### src/rtl/pll_lock_supervisor_pkg.sv
// Shared definitions for the PLL lock supervisor: FSM state encodings and
// the sizing rule for its single cycle timer.
`timescale 1ns/1ps
package pll_lock_supervisor_pkg;

   typedef enum logic [1:0] {
      RST_PLL   = 2'd0,
      WAIT_LOCK = 2'd1,
      STABLE    = 2'd2,
      RUN       = 2'd3
   } sup_state_t;

   // Timer must hold as many distinct values as the longest of the three intervals.
   function automatic int timer_width(input int a, input int b, input int c);
      int m;
      m = (a > b) ? a : b;
      m = (m > c) ? m : c;
      return (m <= 2) ? 1 : $clog2(m);
   endfunction

endpackage

### src/rtl/pll_lock_supervisor_sync_2ff.sv
// Generic two-flop bit synchronizer with a selectable reset value; used for
// any asynchronous status input entering the board-clock domain.
`timescale 1ns/1ps
module sync_2ff (
   input  logic clk,
   input  logic rstn,
   input  logic rst_val,
   input  logic d,
   output logic q
);

   logic meta_p0;
   logic sync_p1;

   always_ff @(posedge clk) begin
      if (!rstn) begin
         meta_p0 <= rst_val;
         sync_p1 <= rst_val;
      end else begin
         meta_p0 <= d;
         sync_p1 <= meta_p0;
      end
   end

   assign q = sync_p1;

endmodule

### src/rtl/pll_lock_supervisor.sv
// Closes the loop around the PLL: pulses PLL RST, waits for a stable LOCK,
// releases the system reset, and re-sequences on any loss of lock.
`timescale 1ns/1ps
module pll_lock_supervisor
   import pll_lock_supervisor_pkg::*;
#(
   parameter int PLL_RST_CYCLES      = 25,
   parameter int LOCK_TIMEOUT_CYCLES = 250000,
   parameter int LOCK_STABLE_CYCLES  = 2500,
   parameter int CNT_W               = 8
) (
   input  logic             clk_25MHz,
   input  logic             rstn,
   input  logic             locked_async,
   input  logic             clear_stats,
   output logic             pll_rst,
   output logic             sys_rst_n,
   output logic             ready,
   output logic             timeout_err,
   output logic [CNT_W-1:0] lock_loss_cnt,
   output logic [CNT_W-1:0] timeout_cnt
);

   localparam int TMR_W = timer_width(PLL_RST_CYCLES, LOCK_TIMEOUT_CYCLES, LOCK_STABLE_CYCLES);

   // The timer starts at 0 on every state entry and counts down; a state's
   // interval ends when the timer reaches the negated (cycles-1) value.
   // STABLE ends one step earlier because the WAIT_LOCK cycle that saw
   // lock already counts toward the consecutive-lock window.
   localparam int STABLE_STEPS = (LOCK_STABLE_CYCLES >= 2) ? LOCK_STABLE_CYCLES - 2 : 0;
   localparam logic [TMR_W-1:0] RST_LAST    = TMR_W'(0 - (PLL_RST_CYCLES - 1));
   localparam logic [TMR_W-1:0] WAIT_LAST   = TMR_W'(0 - (LOCK_TIMEOUT_CYCLES - 1));
   localparam logic [TMR_W-1:0] STABLE_LAST = TMR_W'(0 - STABLE_STEPS);

   sup_state_t       state;
   logic [TMR_W-1:0] timer;
   logic             locked_s;

   function automatic logic [CNT_W-1:0] sat_inc(input logic [CNT_W-1:0] v);
      return (&v) ? v : v + CNT_W'(1);
   endfunction

   sync_2ff u_lock_sync (
      .clk     (clk_25MHz),
      .rstn    (rstn),
      .rst_val (1'b0),
      .d       (locked_async),
      .q       (locked_s)
   );

   always_ff @(posedge clk_25MHz) begin
      if (!rstn) begin
         state         <= RST_PLL;
         timer         <= '0;
         pll_rst       <= 1'b1;
         sys_rst_n     <= 1'b0;
         ready         <= 1'b0;
         timeout_err   <= 1'b0;
         lock_loss_cnt <= '0;
         timeout_cnt   <= '0;
      end else begin
         timer <= timer - 1'b1;
         case (state)
            RST_PLL: begin
               if (timer == RST_LAST) begin
                  state   <= WAIT_LOCK;
                  timer   <= '0;
                  pll_rst <= 1'b0;
               end
            end
            WAIT_LOCK: begin
               if (locked_s) begin
                  state <= STABLE;
                  timer <= '0;
               end else if (timer == WAIT_LAST) begin
                  state       <= RST_PLL;
                  timer       <= '0;
                  pll_rst     <= 1'b1;
                  timeout_err <= 1'b1;
                  timeout_cnt <= sat_inc(timeout_cnt);
               end
            end
            STABLE: begin
               if (!locked_s) begin
                  state <= WAIT_LOCK;
                  timer <= '0;
               end else if (timer == STABLE_LAST) begin
                  state     <= RUN;
                  timer     <= '0;
                  sys_rst_n <= 1'b1;
                  ready     <= 1'b1;
               end
            end
            RUN: begin
               if (!locked_s) begin
                  state         <= RST_PLL;
                  timer         <= '0;
                  pll_rst       <= 1'b1;
                  sys_rst_n     <= 1'b0;
                  ready         <= 1'b0;
                  lock_loss_cnt <= sat_inc(lock_loss_cnt);
               end
            end
            default: state <= RST_PLL;
         endcase
         // A clear wins over any increment in the same cycle.
         if (clear_stats) begin
            lock_loss_cnt <= '0;
            timeout_cnt   <= '0;
            timeout_err   <= 1'b0;
         end
      end
   end

endmodule

### config.mk
export PLATFORM = ihp-sg13g2
export DESIGN_NAME = pll_lock_supervisor
export DESIGN_NICKNAME = d
export VERILOG_FILES = /design/src/rtl/pll_lock_supervisor_pkg.sv /design/src/rtl/pll_lock_supervisor_sync_2ff.sv /design/src/rtl/pll_lock_supervisor.sv
export SDC_FILE = /design/constraint.sdc
export NUM_CORES = 1
export LEC_CHECK = 0
export BUFFER_PORTS_ARGS = -buffer_cell sg13g2_buf_2
export CORE_MARGIN = 22
export CORE_UTILIZATION = 45
export CTS_CLUSTER_SIZE = 6
export DETAILED_ROUTE_END_ITERATION = 7
export GPL_TIMING_DRIVEN = 0
export PLACE_DENSITY = 0.63
export SETUP_SLACK_MARGIN = 0.02
export SLEW_MARGIN = 25
export SYNTH_ARGS = -nofsm -noshare
export SYNTH_HDL_FRONTEND = slang
export SYNTH_SLANG_ARGS = --single-unit
### constraint.sdc
create_clock -name clk_25MHz -period 1.5 [get_ports clk_25MHz]
set_input_delay 0.3 -clock clk_25MHz [delete_from_list [all_inputs] [get_ports clk_25MHz]]
set_output_delay 0.3 -clock clk_25MHz [all_outputs]
set_load 0.005 [all_outputs]
======== Yosys cells after proc, flatten, opt, wreduce, memory -nomap -nowiden ========
Index checks and enable logic that the tools add are counted.
cells by class
  bitwise logic cells ..................... 4
  $mul .................................... 0
  shifts and indexed selects .............. 0
  div/mod/pow operators ................... 0
  order comparisons ....................... 0
  muxes and demuxes ....................... 23
  reductions and logical operators ........ 12
  eq/ne operators ......................... 14
  add/subtract/negate cells ............... 3
operator list
  operator                 count
  $mux W18                 6
  $pmux W18 S4             1
  $eq A18 B18 Y1 const B   2
  $eq A18 B14 Y1 const B   1
  $sub A18 B1 Y18 const B  1
  $add A8 B1 Y8 const B    2
  $reduce_and A8 Y1        2
  $mux W2                  6
  $reduce_and A4 Y1        3
  $ne A2 B2 Y1 const B     5
  $pmux W2 S4              1
  $mux W1                  7
  $reduce_and A3 Y1        2
  $reduce_and A5 Y1        1
  $eq A2 B2 Y1 const B     2
  $not A1 Y1               4
  $ne A3 B2 Y1 const B     1
  $ne A3 B3 Y1 const B     1
  $pmux W1 S3              1
  $reduce_bool A3 Y1       1
  $eq A2 B1 Y1 const B     1
  $logic_not A2 Y1         1
  $ne A2 B1 Y1 const B     1
  $pmux W1 S2              1
  2 further kinds          2
storage, ports and cells
  output and inout bits ................... 20
  memories ................................ 0
  register bits ........................... 41
  memory bits (writable) .................. 0
  bits of input ports ..................... 4
  memory bits (read-only) ................. 0
  latch bits .............................. 0
  word-level logic and storage cells ...... 65

======== Logic depth before layout (Yosys ltp) ========
Gate-level depths: netlist of run 1.
  depth in word-level cells ............... 4
  gate-level depth with buffers ........... 7
  gate-level depth less buffers ........... 6

======== Hierarchy ========
Synthesis of run 1 repeated with hierarchy kept, for this count alone.
unflattened totals
  cell total of the unflattened synthesis .. 220
  area, all modules ....................... 3,739.4 um^2
by module, submodules not included
  module               seq. area each (um^2)  area each (um^2)  instances  cells each
  pll_lock_supervisor  1,910.6                3,597.9           1          215
  sync_2ff             98.0                   141.5             1          5

======== Worst setup path after synthesis of run 1 ========
Ideal clock, no wire load.
  path type ............................... reg-to-reg
  start point ............................. register timer[0]
  end point ............................... register timer[17]
  path slack .............................. 0.332 ns
  clock period less this slack ............ 1.168 ns
  setup time .............................. 0.129 ns
  buffers on the path ..................... 0
  required time ........................... 1.371 ns
  arrival time ............................ 1.039 ns
  cell stages (with the launch flop) ...... 7
  path through ............................ dfrbpq_1 nor3_2 nand4_1 or3_1 nor4_1 xnor2_1 nor2_1
between the ends
  word-level cells in the longest chain between the ends .. 4
  elaborated cells between the ends (all ways) .. 11
  those cells by class .................... add/sub (1); eq/ne (3); mux (7)
RTL lines
  item                                           RTL line                                              text
  from (decl)                                    pll_lock_supervisor.sv:36                             logic [TMR_W-1:0] timer;
  from (signal assigned)                         pll_lock_supervisor.sv:62                             timer <= timer - 1'b1;
  $sub A18 B1 Y18, or another cell as far along  pll_lock_supervisor.sv:62
  $mux W18 (on tied branches)                    pll_lock_supervisor.sv:87, pll_lock_supervisor.sv:75
  $mux W18 (on tied branches)                    pll_lock_supervisor.sv:84, pll_lock_supervisor.sv:72
  $pmux W18 S4 (*)                               pll_lock_supervisor.sv:63                             case (state)
Every way passes the cells marked *; elsewhere a longest branch is shown, timed or not.
A chain may end at the register's enable or synchronous reset.

======== Final worst setup path of run 1 ========
  start point ............................. register state[0]
  end point ............................... register timeout_cnt[6]
between the ends
  word-level cells in the longest chain between the ends .. 2
RTL lines
  item                         RTL line                   text
  from (decl)                  pll_lock_supervisor.sv:35  sup_state_t state;
  from (signal assigned)       pll_lock_supervisor.sv:53  state <= RST_PLL;
  from (signal assigned)       pll_lock_supervisor.sv:66  state <= WAIT_LOCK;
  from (signal assigned)       pll_lock_supervisor.sv:73  state <= STABLE;
  $eq A2 B1 Y1                 pll_lock_supervisor.sv:63
  $reduce_and A4 Y1 (no line)  -
  to (signal assigned)         pll_lock_supervisor.sv:80  timeout_cnt <= sat_inc(timeout_cnt);
  to (decl)                    pll_lock_supervisor.sv:21  output logic [CNT_W-1:0] timeout_cnt
No other way between the ends.

==> results.md, run 1 <==
* Crit path kind: flop to flop
* Outcome: finished, final reports clean
* NetSw at 483 uW
* Total Power at 2.48 mW
* Vias in the first global route at 1733
* Vias/cell at 5.26
* I/O pin count at 24
* Leading area contributor after synthesis: dfrbpq_1
* Top cells by area, synth: dfrbpq_1 (53%), nor2_1 (6.9%), xnor2_1 (4.6%)
* IO Port Bufs at 22
* Layout area overhead at 19.9%
* Unique masters post-synth at 31
* RSZ-0062 raised after global routing: yes
* Crit-path leading delay family: simple AND/OR/NAND/NOR gates
* Period utilization at 91.0%
* Seq pwr share at 69.4%
* Skew final at 5.99 ps
* Clock buffers created by TritonCTS at 9
* CTS H-Tree Depth at 3
* Worst-Margin Slew at 259 ps
* Comb pwr share at 10.5%
* Static Leakage at 248 nW
* Pins over their fanout limit at 0
* Ant diodes at 0
* Max VDD drop at 4.01 mV
* Top cells by count, synth: dfrbpq_1 (41), nor2_1 (36), o21ai_1 (16)
* Global-route wire length before repair at 10.1 mm
* Clock share of power at 20.1%
* Critical Path RT at 1590 ps
* Critical-path cell list: nor2b_2 -> nor2b_1 -> nand4_1 -> buf_2 -> buf_1 -> nand2b_1 -> a221oi_1
* Synthesis Warnings at 1
* Seq/Total Area, Yosys at 53.3%
* Setup crit start kind: flop
* Int Pwr at 2.00 mW
* DR WL/cell at 19.8 um
* CP arrival at 1460 ps
* Die width at 136 um
* Die ar. at 18400 um2
* RD Place Congestion at 0.480
* Via count at 1632
* Final setup vio count at 0
* Clock Sinks at 41
* Initial DRT Pass Iterations at 4
* Buf+Inv Stages, Crit Path at 2
* Final worst path period need at 1370 ps
* Synth Register Bits at 41
* Max cap viols at 0
* Syn Inst Count at 224
* Share of layout cells above drive strength 1 at 13.9%
* Most numerous cell in the Yosys netlist: dfrbpq_1
* Post-DP HPWL at 4.66 mm
* Initial antenna violation count at 0
* Primary FF master, synth: dfrbpq_1
* Setup_tns at 0 ps
* GRT Total Usage at 5.02%
* Routed wire length at 6.14 mm
* Netlist Area Pre-Place at 3770 um2
* Hold Crit Class: input pin to flop
* Layout Nets at 309
* 1st-iter DRT viols at 72
* Pwr Density at 548 nW/um2
* Clock Path Buffers at 2
* Well Taps at 0
* Die Span Y at 136 um
* Max Slew Vio Count at 0
* Setup crit end kind: flop
* Largest stage delay on the critical path at 250 ps
* Sw frac at 19.5%
* CORE AREA at 8270 um2
* Initial Util at 45.5%
* Congestion Overflow GR at 0
* Final ANT Viol Nets at 0
* Worst skew pair latency at 230 ps
* Relative slew slack at 89.7%
* FILL cells at 472
* Root Driver: buf_4
* DR DRC count at 0
* Largest net degree at the start of global routing at 9
* Worst-path clk slew at 50 ps
* Row cnt at 24
* Max Clk Rate at 732 MHz
* Top cell type's share of synthesized area at 53.3%
* Worst Path Max Fanout at 8
* Fin. Hold Viols at 0
* Syn_area_per_cell at 16.8 um2
* Slowest-stage cell, CP: dfrbpq_1
* CTS tree: done
[per-layer routing]
layer   global-route usage [%]  up-vias  wire length (um)
Metal5                       0        -                 0
Metal4                       0        0                52
Metal3                    7.57       15              2640
Metal2                    13.3      696              3440
Metal1                       -      921                 -
[power by group through the flow]
stage	combinational [mW]	sequential, mW	clock [mW]
floorplan	0.217	1.71	0
CTS	0.254	1.72	0.513
global route	0.301	1.73	0.550
finish	0.260	1.72	0.499
global placement	0.247	1.74	0
detailed placement	0.251	1.74	0
[metrics by stage]
step | std cells | worst slack (ps) | utilization, % | cell area [um2] | hold slack, ps
global placement | 286 | 43.2 | 51.5 | 4260 | 251
finish | 310 | 135 | 54.6 | 4520 | 220
floorplan | 264 | 332 | - | 4060 | 249
global route | 310 | 0.802 | 54.6 | 4520 | 200
detailed placement | 290 | 40.5 | 51.8 | 4290 | 254
CTS | 306 | 30.4 | 53.9 | 4460 | 213
[logic make-up (layout without fill, tap and decap cells)]
family,after synthesis,in the layout,share of synthesized area [%]
other,1,41,0.193
AOI/OAI and AO/OA,30,30,7.41
buffers and inverters,14,60,2.36
and+or+nand+nor,118,118,29.0
DFF,41,41,53.3
xor gates and xnor gates,20,20,7.70
[layout by cell type (no fill, tap or decap), types with 11 or more instances in the layout]
cell type,instances
nor2_1,36
dfrbpq_1,41
inv_1,15
a21oi_1,11
tiehi,41
xnor2_1,12
buf_2,24
o21ai_1,16
buf_1,11
[cell type report]
cell class / count / area (um2) / area share [%]
Tie cell: 41 / 298 / 6.58
Multi-Input combinational cell: 168 / 1680 / 37.2
Timing Repair Buffer: 30 / 276 / 6.10
Sequential cell: 41 / 2010 / 44.4
Inverter: 8 / 43.5 / 0.963
Clock inverter: 7 / 38.1 / 0.843
Buffer: 6 / 45.4 / 1.00
Clock buffer: 9 / 131 / 2.89
[repair_timing]
action | in CTS | in global routing
hold buffers | 0 | 0
resized for setup | 0 | 2
endpoints found under the setup margin | 0 | 18
setup buffers | 0 | 4
[worst register-to-register path, stage delays in order (launching register included)]
cell and delay [ps]:
dfrbpq_1 250, nor2b_2 210, nor2b_1 170, nand4_1 120
buf_2 120, buf_1 140, nand2b_1 110, a221oi_1 120
[flip-flops by register name, indices dropped and copies added (netlist names)]
signal	count
timeout_cnt	8
lock_loss_cnt	8
timer	18
timeout_err	1
pll_rst	1
u_lock_sync.q	1
ready	1
u_lock_sync.meta_p0	1
state	2
[final timing paths]
path | slack (ps) | to | depth (start not counted) | startpoint
min reg2reg | 270 | u_lock_sync.q$_SDFF_PN0_ | 1 | u_lock_sync.meta_p0$_SDFF_PN0_
min | 220 | u_lock_sync.meta_p0$_SDFF_PN0_ | 2 | locked_async
max reg2reg | 130 | timeout_cnt[6]$_SDFFE_PP0P_ | 7 | state[0]$_SDFFE_PN0P_
max | 130 | timeout_cnt[6]$_SDFFE_PP0P_ | 7 | state[0]$_SDFFE_PN0P_
Note: power is estimated with default switching activity, not from simulation.
==> inputs of run 2 (changes only) <==
Settings changed: CELL_PAD_IN_SITES_DETAIL_PLACEMENT from default to 0, CELL_PAD_IN_SITES_GLOBAL_PLACEMENT from default to 1, PLACE_DENSITY 0.63 to 0.76.
==> results.md, run 2 (synthesis results as in run 1) <==
* Outcome: finished, final reports clean
* Ant diodes at 0
* Fin. Hold Viols at 0
* Initial DRT Pass Iterations at 4
* Routed wire length at 6.03 mm
* CTS tree: done
* 1st-iter DRT viols at 76
* DR DRC count at 0
* Seq pwr share at 69.4%
* Worst-path clk slew at 50 ps
* Setup crit start kind: flop
* Highest Signal Layer: Metal4
* CP arrival at 1470 ps
* Initial antenna violation count at 0
* Via count at 1628
* NetSw at 477 uW
* RD Place Congestion at 0.483
* Setup_tns at 0 ps
* Pwr Density at 547 nW/um2
* Clock buffers created by TritonCTS at 9
* CORE AREA at 8270 um2
* Initial Util at 45.5%
* Largest net degree at the start of global routing at 9
* Metal4 Wirelength at 41 um
* IO Port Bufs at 22
* Clock share of power at 19.7%
* Share of layout cells above drive strength 1 at 13.7%
* Wl on Metal2 at 3.27 mm
* Int Pwr at 2.00 mW
* Relative slew slack at 89.7%
* Metal3 wire len at 2.72 mm
* Most frequent cells in the layout: dfrbpq_1 (41), tiehi (41), nor2_1 (36), buf_2 (25), o21ai_1 (16)
* Pins over their fanout limit at 0
* Die width at 136 um
* Comb pwr share at 10.8%
* Max cap viols at 0
* Sw frac at 19.2%
* Layout Nets at 312
* Row cnt at 24
* Reg with most FFs: timer
* Root Driver: buf_4
* Hold_ws at 228 ps
* Clock Path Buffers at 2
* Die ar. at 18400 um2
* Hold Buf Count CTS at 0
* Hold Crit Class: input pin to flop
* RSZ-0062 raised after global routing: no
* FILL cells at 475
* Post-DP HPWL at 4.61 mm
* Largest registers: timer: 18 flops, lock_loss_cnt: 8 flops, timeout_cnt: 8 flops
* Final setup vio count at 0
* Max Clk Rate at 734 MHz
* Worst-Margin Slew at 259 ps
* Max reg flops at 18
* Global-route wire length before repair at 9.81 mm
* Period utilization at 90.8%
* DR WL/cell at 19.3 um
* Final ANT Viol Nets at 0
* Vias/cell at 5.20
* Worst skew pair latency at 230 ps
* Die Span Y at 136 um
* Clock Sinks at 41
* Final worst path period need at 1360 ps
* Max Slew Vio Count at 0
* I/O pin count at 24
* Setup crit end kind: flop
* Crit path kind: flop to flop
* Congestion Overflow GR at 0
* Static Leakage at 247 nW
* Skew final at 6.75 ps
* GRT Total Usage at 4.84%
* Max VDD drop at 3.43 mV
* Vias in the first global route at 1736
* Critical Path RT at 1610 ps
* Layout area overhead at 20.2%
* Well Taps at 0
* Worst Path Max Fanout at 8
* CTS H-Tree Depth at 3
[run 2: cell types whose count changed in the layout (fill, tap and decap cells not counted), sizes merged]
cell | previous run | this run
buf | 45 | 48
[run 2: what timing repair did]
| action | CTS | global route |
|---|---|---|
| hold endpoints to repair | 0 | 0 |
| endpoints found under the setup margin | 2 | 10 |
| setup buffers | 1 | 6 |
| gates resized for setup | 0 | 1 |
| pin swaps | 1 | 2 |
[run 2: stage by stage]
stage	power [mW]	util [%]	cells	setup slack, ps	instance area, um2
final	2.48	54.7	313	137	4530
after global routing	2.59	54.7	313	29.0	4530
after CTS	2.49	54.0	307	69.4	4470
after detailed placement	1.99	51.8	290	31.5	4290
after global placement	1.99	51.5	286	28.7	4260
after floorplan	1.93	-	264	332	4060
[run 2: path summary, 6_finish.rpt]
path	start	to	slack (ps)	cells after the start
worst max register to register	timer[1]$_SDFF_PN0_	timeout_cnt[1]$_SDFFE_PP0P_	140	8
worst min-delay path	locked_async	u_lock_sync.meta_p0$_SDFF_PN0_	230	2
worst max-delay path	timer[1]$_SDFF_PN0_	timeout_cnt[1]$_SDFFE_PP0P_	140	8
worst min register to register	u_lock_sync.meta_p0$_SDFF_PN0_	u_lock_sync.q$_SDFF_PN0_	270	1
[run 2: critical path: stages (launching register included)]
cell      delay (ps)
dfrbpq_1         230
or4_1            230
nor4_2           120
nand4_1          150
buf_2            120
buf_1            140
nor2_1           110
xnor2_1          110
nor2_1            40
[run 2: layer usage]
layer,up-vias,GRT usage (%)
Metal1,926,-
Metal2,688,11.8
Metal3,14,8.02
Metal4,0,0
Metal5,-,0
[run 2: area by class of cell]
cell class	count	area [um2]	area share, %
timing repair buffer	33	290	6.41
inverter	8	43.5	0.962
multi-input combinational	168	1670	37.0
clock buffer	9	131	2.88
clock inverter	7	38.1	0.841
tie	41	298	6.57
sequential	41	2010	44.4
buffer	6	45.4	1.00
[run 2: power groups by stage]
| stage | combinational, mW | sequential (mW) | clock [mW] |
|---|---|---|---|
| after global placement | 0.251 | 1.74 | 0 |
| after global routing | 0.308 | 1.73 | 0.544 |
| after floorplan | 0.217 | 1.71 | 0 |
| final | 0.269 | 1.72 | 0.489 |
| after detailed placement | 0.255 | 1.74 | 0 |
| after CTS | 0.259 | 1.72 | 0.511 |
==> inputs of run 3 (changes only) <==
Clock period 1.5 ns to 1.7 ns, I/O delays scaled along.
==> results.md, run 3 (synthesis results as in run 1) <==
* CTS tree: done
* Worst Path Max Fanout at 7
* Setup_tns at 0 ps
* Die Span Y at 136 um
* RSZ-0062 raised after global routing: no
* Setup crit end kind: flop
* Pins over their fanout limit at 0
* Initial Util at 45.5%
* Skew final at 6.68 ps
* Max reg flops at 18
* Area of the multi-input gates at 1660 um2
* Final instance area at 4460 um2
* Die ar. at 18400 um2
* Via count at 1609
* CP most frequent cell: o21ai_1
* Final worst path period need at 1470 ps
* Largest net degree at the start of global routing at 9
* Max cap viols at 0
* RD Place Congestion at 0.483
* Most frequent cells in the layout: dfrbpq_1 (41), tiehi (41), nor2_1 (36), buf_2 (23), o21ai_1 (16)
* Clock Path Buffers at 2
* Setup Fix Bufs, Post-CTS at 0
* Largest stage delay on the critical path at 330 ps
* Routed wire length at 5.99 mm
* Fin. Hold Viols at 0
* Congestion Overflow GR at 0
* DR WL/cell at 19.6 um
* Hold Crit Class: flop to flop
* Initial antenna violation count at 0
* Ant diodes at 0
* FILL cells at 478
* Clock buffers created by TritonCTS at 9
* Reg2Reg Setup Slack at 230 ps
* Row cnt at 24
* Critical Path RT at 1790 ps
* Well Taps at 0
* 1st-iter DRT viols at 71
* Post-CTS Resized at 0
* Reg with most FFs: timer
* Vias/cell at 5.26
* Largest registers: timer: 18 flops, lock_loss_cnt: 8 flops, timeout_cnt: 8 flops
* Initial DRT Pass Iterations at 4
* Clock Sinks at 41
* Hold Buf Count CTS at 0
* IO Port Bufs at 22
* GRT Total Usage at 4.83%
* Period utilization at 86.4%
* Worst-path clk slew at 40 ps
* Layout area overhead at 18.2%
* Global-route wire length before repair at 9.78 mm
* Outcome: finished, final reports clean
* Post-DP HPWL at 4.61 mm
* Total Power at 2.17 mW
* Max Clk Rate at 681 MHz
* I/O pin count at 24
* Slowest-stage cell, CP: o21ai_1
* Hold path depth at 1
* Setup crit start kind: flop
* Flip-flop and latch area at 2010 um2
* Vias in the first global route at 1731
* CTS H-Tree Depth at 3
* Final ANT Viol Nets at 0
* Worst skew pair latency at 230 ps
* Static Leakage at 251 nW
* Max Slew Vio Count at 0
* Die width at 136 um
* Critical-path cell list: nor3_2 -> nand4_1 -> o21ai_1 -> nand2_2 -> o21ai_1 -> nor2_1
* Relative slew slack at 84.4%
* R2R cell count at 6
* CP arrival at 1560 ps
* Layout Nets at 305
* Pwr Density at 488 nW/um2
* Worst-Margin Slew at 392 ps
* Crit path kind: flop to flop
* CORE AREA at 8270 um2
* Final setup vio count at 0
* Max VDD drop at 4.92 mV
* Root Driver: buf_4
* Share of layout cells above drive strength 1 at 12.7%
* Placed Instance Area at 4290 um2
* DR DRC count at 0
[run 3: cell count changes in the layout (fill, tap and decap cells not counted)]
| cell | previous run | this run |
|---|---|---|
| buf_2 | 25 | 23 |
| buf_1 | 13 | 9 |
| nor4_1 | 2 | 3 |
| buf_4 | 10 | 9 |
| nor4_2 | 2 | 1 |
[run 3: metal layers]
metal   wire length (um)  track usage (%)
Metal2              3260             11.7
Metal3              2700             8.02
Metal4                29                0
Metal5                 0                0
[run 3: worst paths after layout]
path,from,end
max,timer[0]$_SDFF_PN0_,timer[17]$_SDFF_PN0_
min,u_lock_sync.meta_p0$_SDFF_PN0_,u_lock_sync.q$_SDFF_PN0_
max reg2reg,timer[0]$_SDFF_PN0_,timer[17]$_SDFF_PN0_
min reg2reg,u_lock_sync.meta_p0$_SDFF_PN0_,u_lock_sync.q$_SDFF_PN0_
[run 3: worst max-delay path: cells and delay by family (launching register included)]
family,cells,cell delay (ps)
and+or+nand+nor,4,540
AOI/OAI and AO/OA,2,560
DFF,1,230
[run 3: layout make-up]
cell class | count | area share [%]
inverter | 8 | 0.977
buffer | 6 | 1.02
timing repair buffer | 26 | 5.13
sequential | 41 | 45.1
clock inverter | 7 | 0.855
tie | 41 | 6.68
clock buffer | 9 | 2.93
multi-input combinational | 168 | 37.3
[run 3: power breakdown]
group,internal [mW],switching [mW]
Sequential,1.44,0.0770
Combinational,0.112,0.113
Clock,0.207,0.225
Total,1.76,0.415
[run 3: per-stage QoR]
stage	setup WS, ps	hold WS, ps	std cells	util [%]
finish	232	265	306	53.9
global route	46.6	249	306	53.9
CTS	217	260	306	53.9
detailed placement	232	255	290	51.8
global placement	229	251	286	51.5
floorplan	532	249	264	-
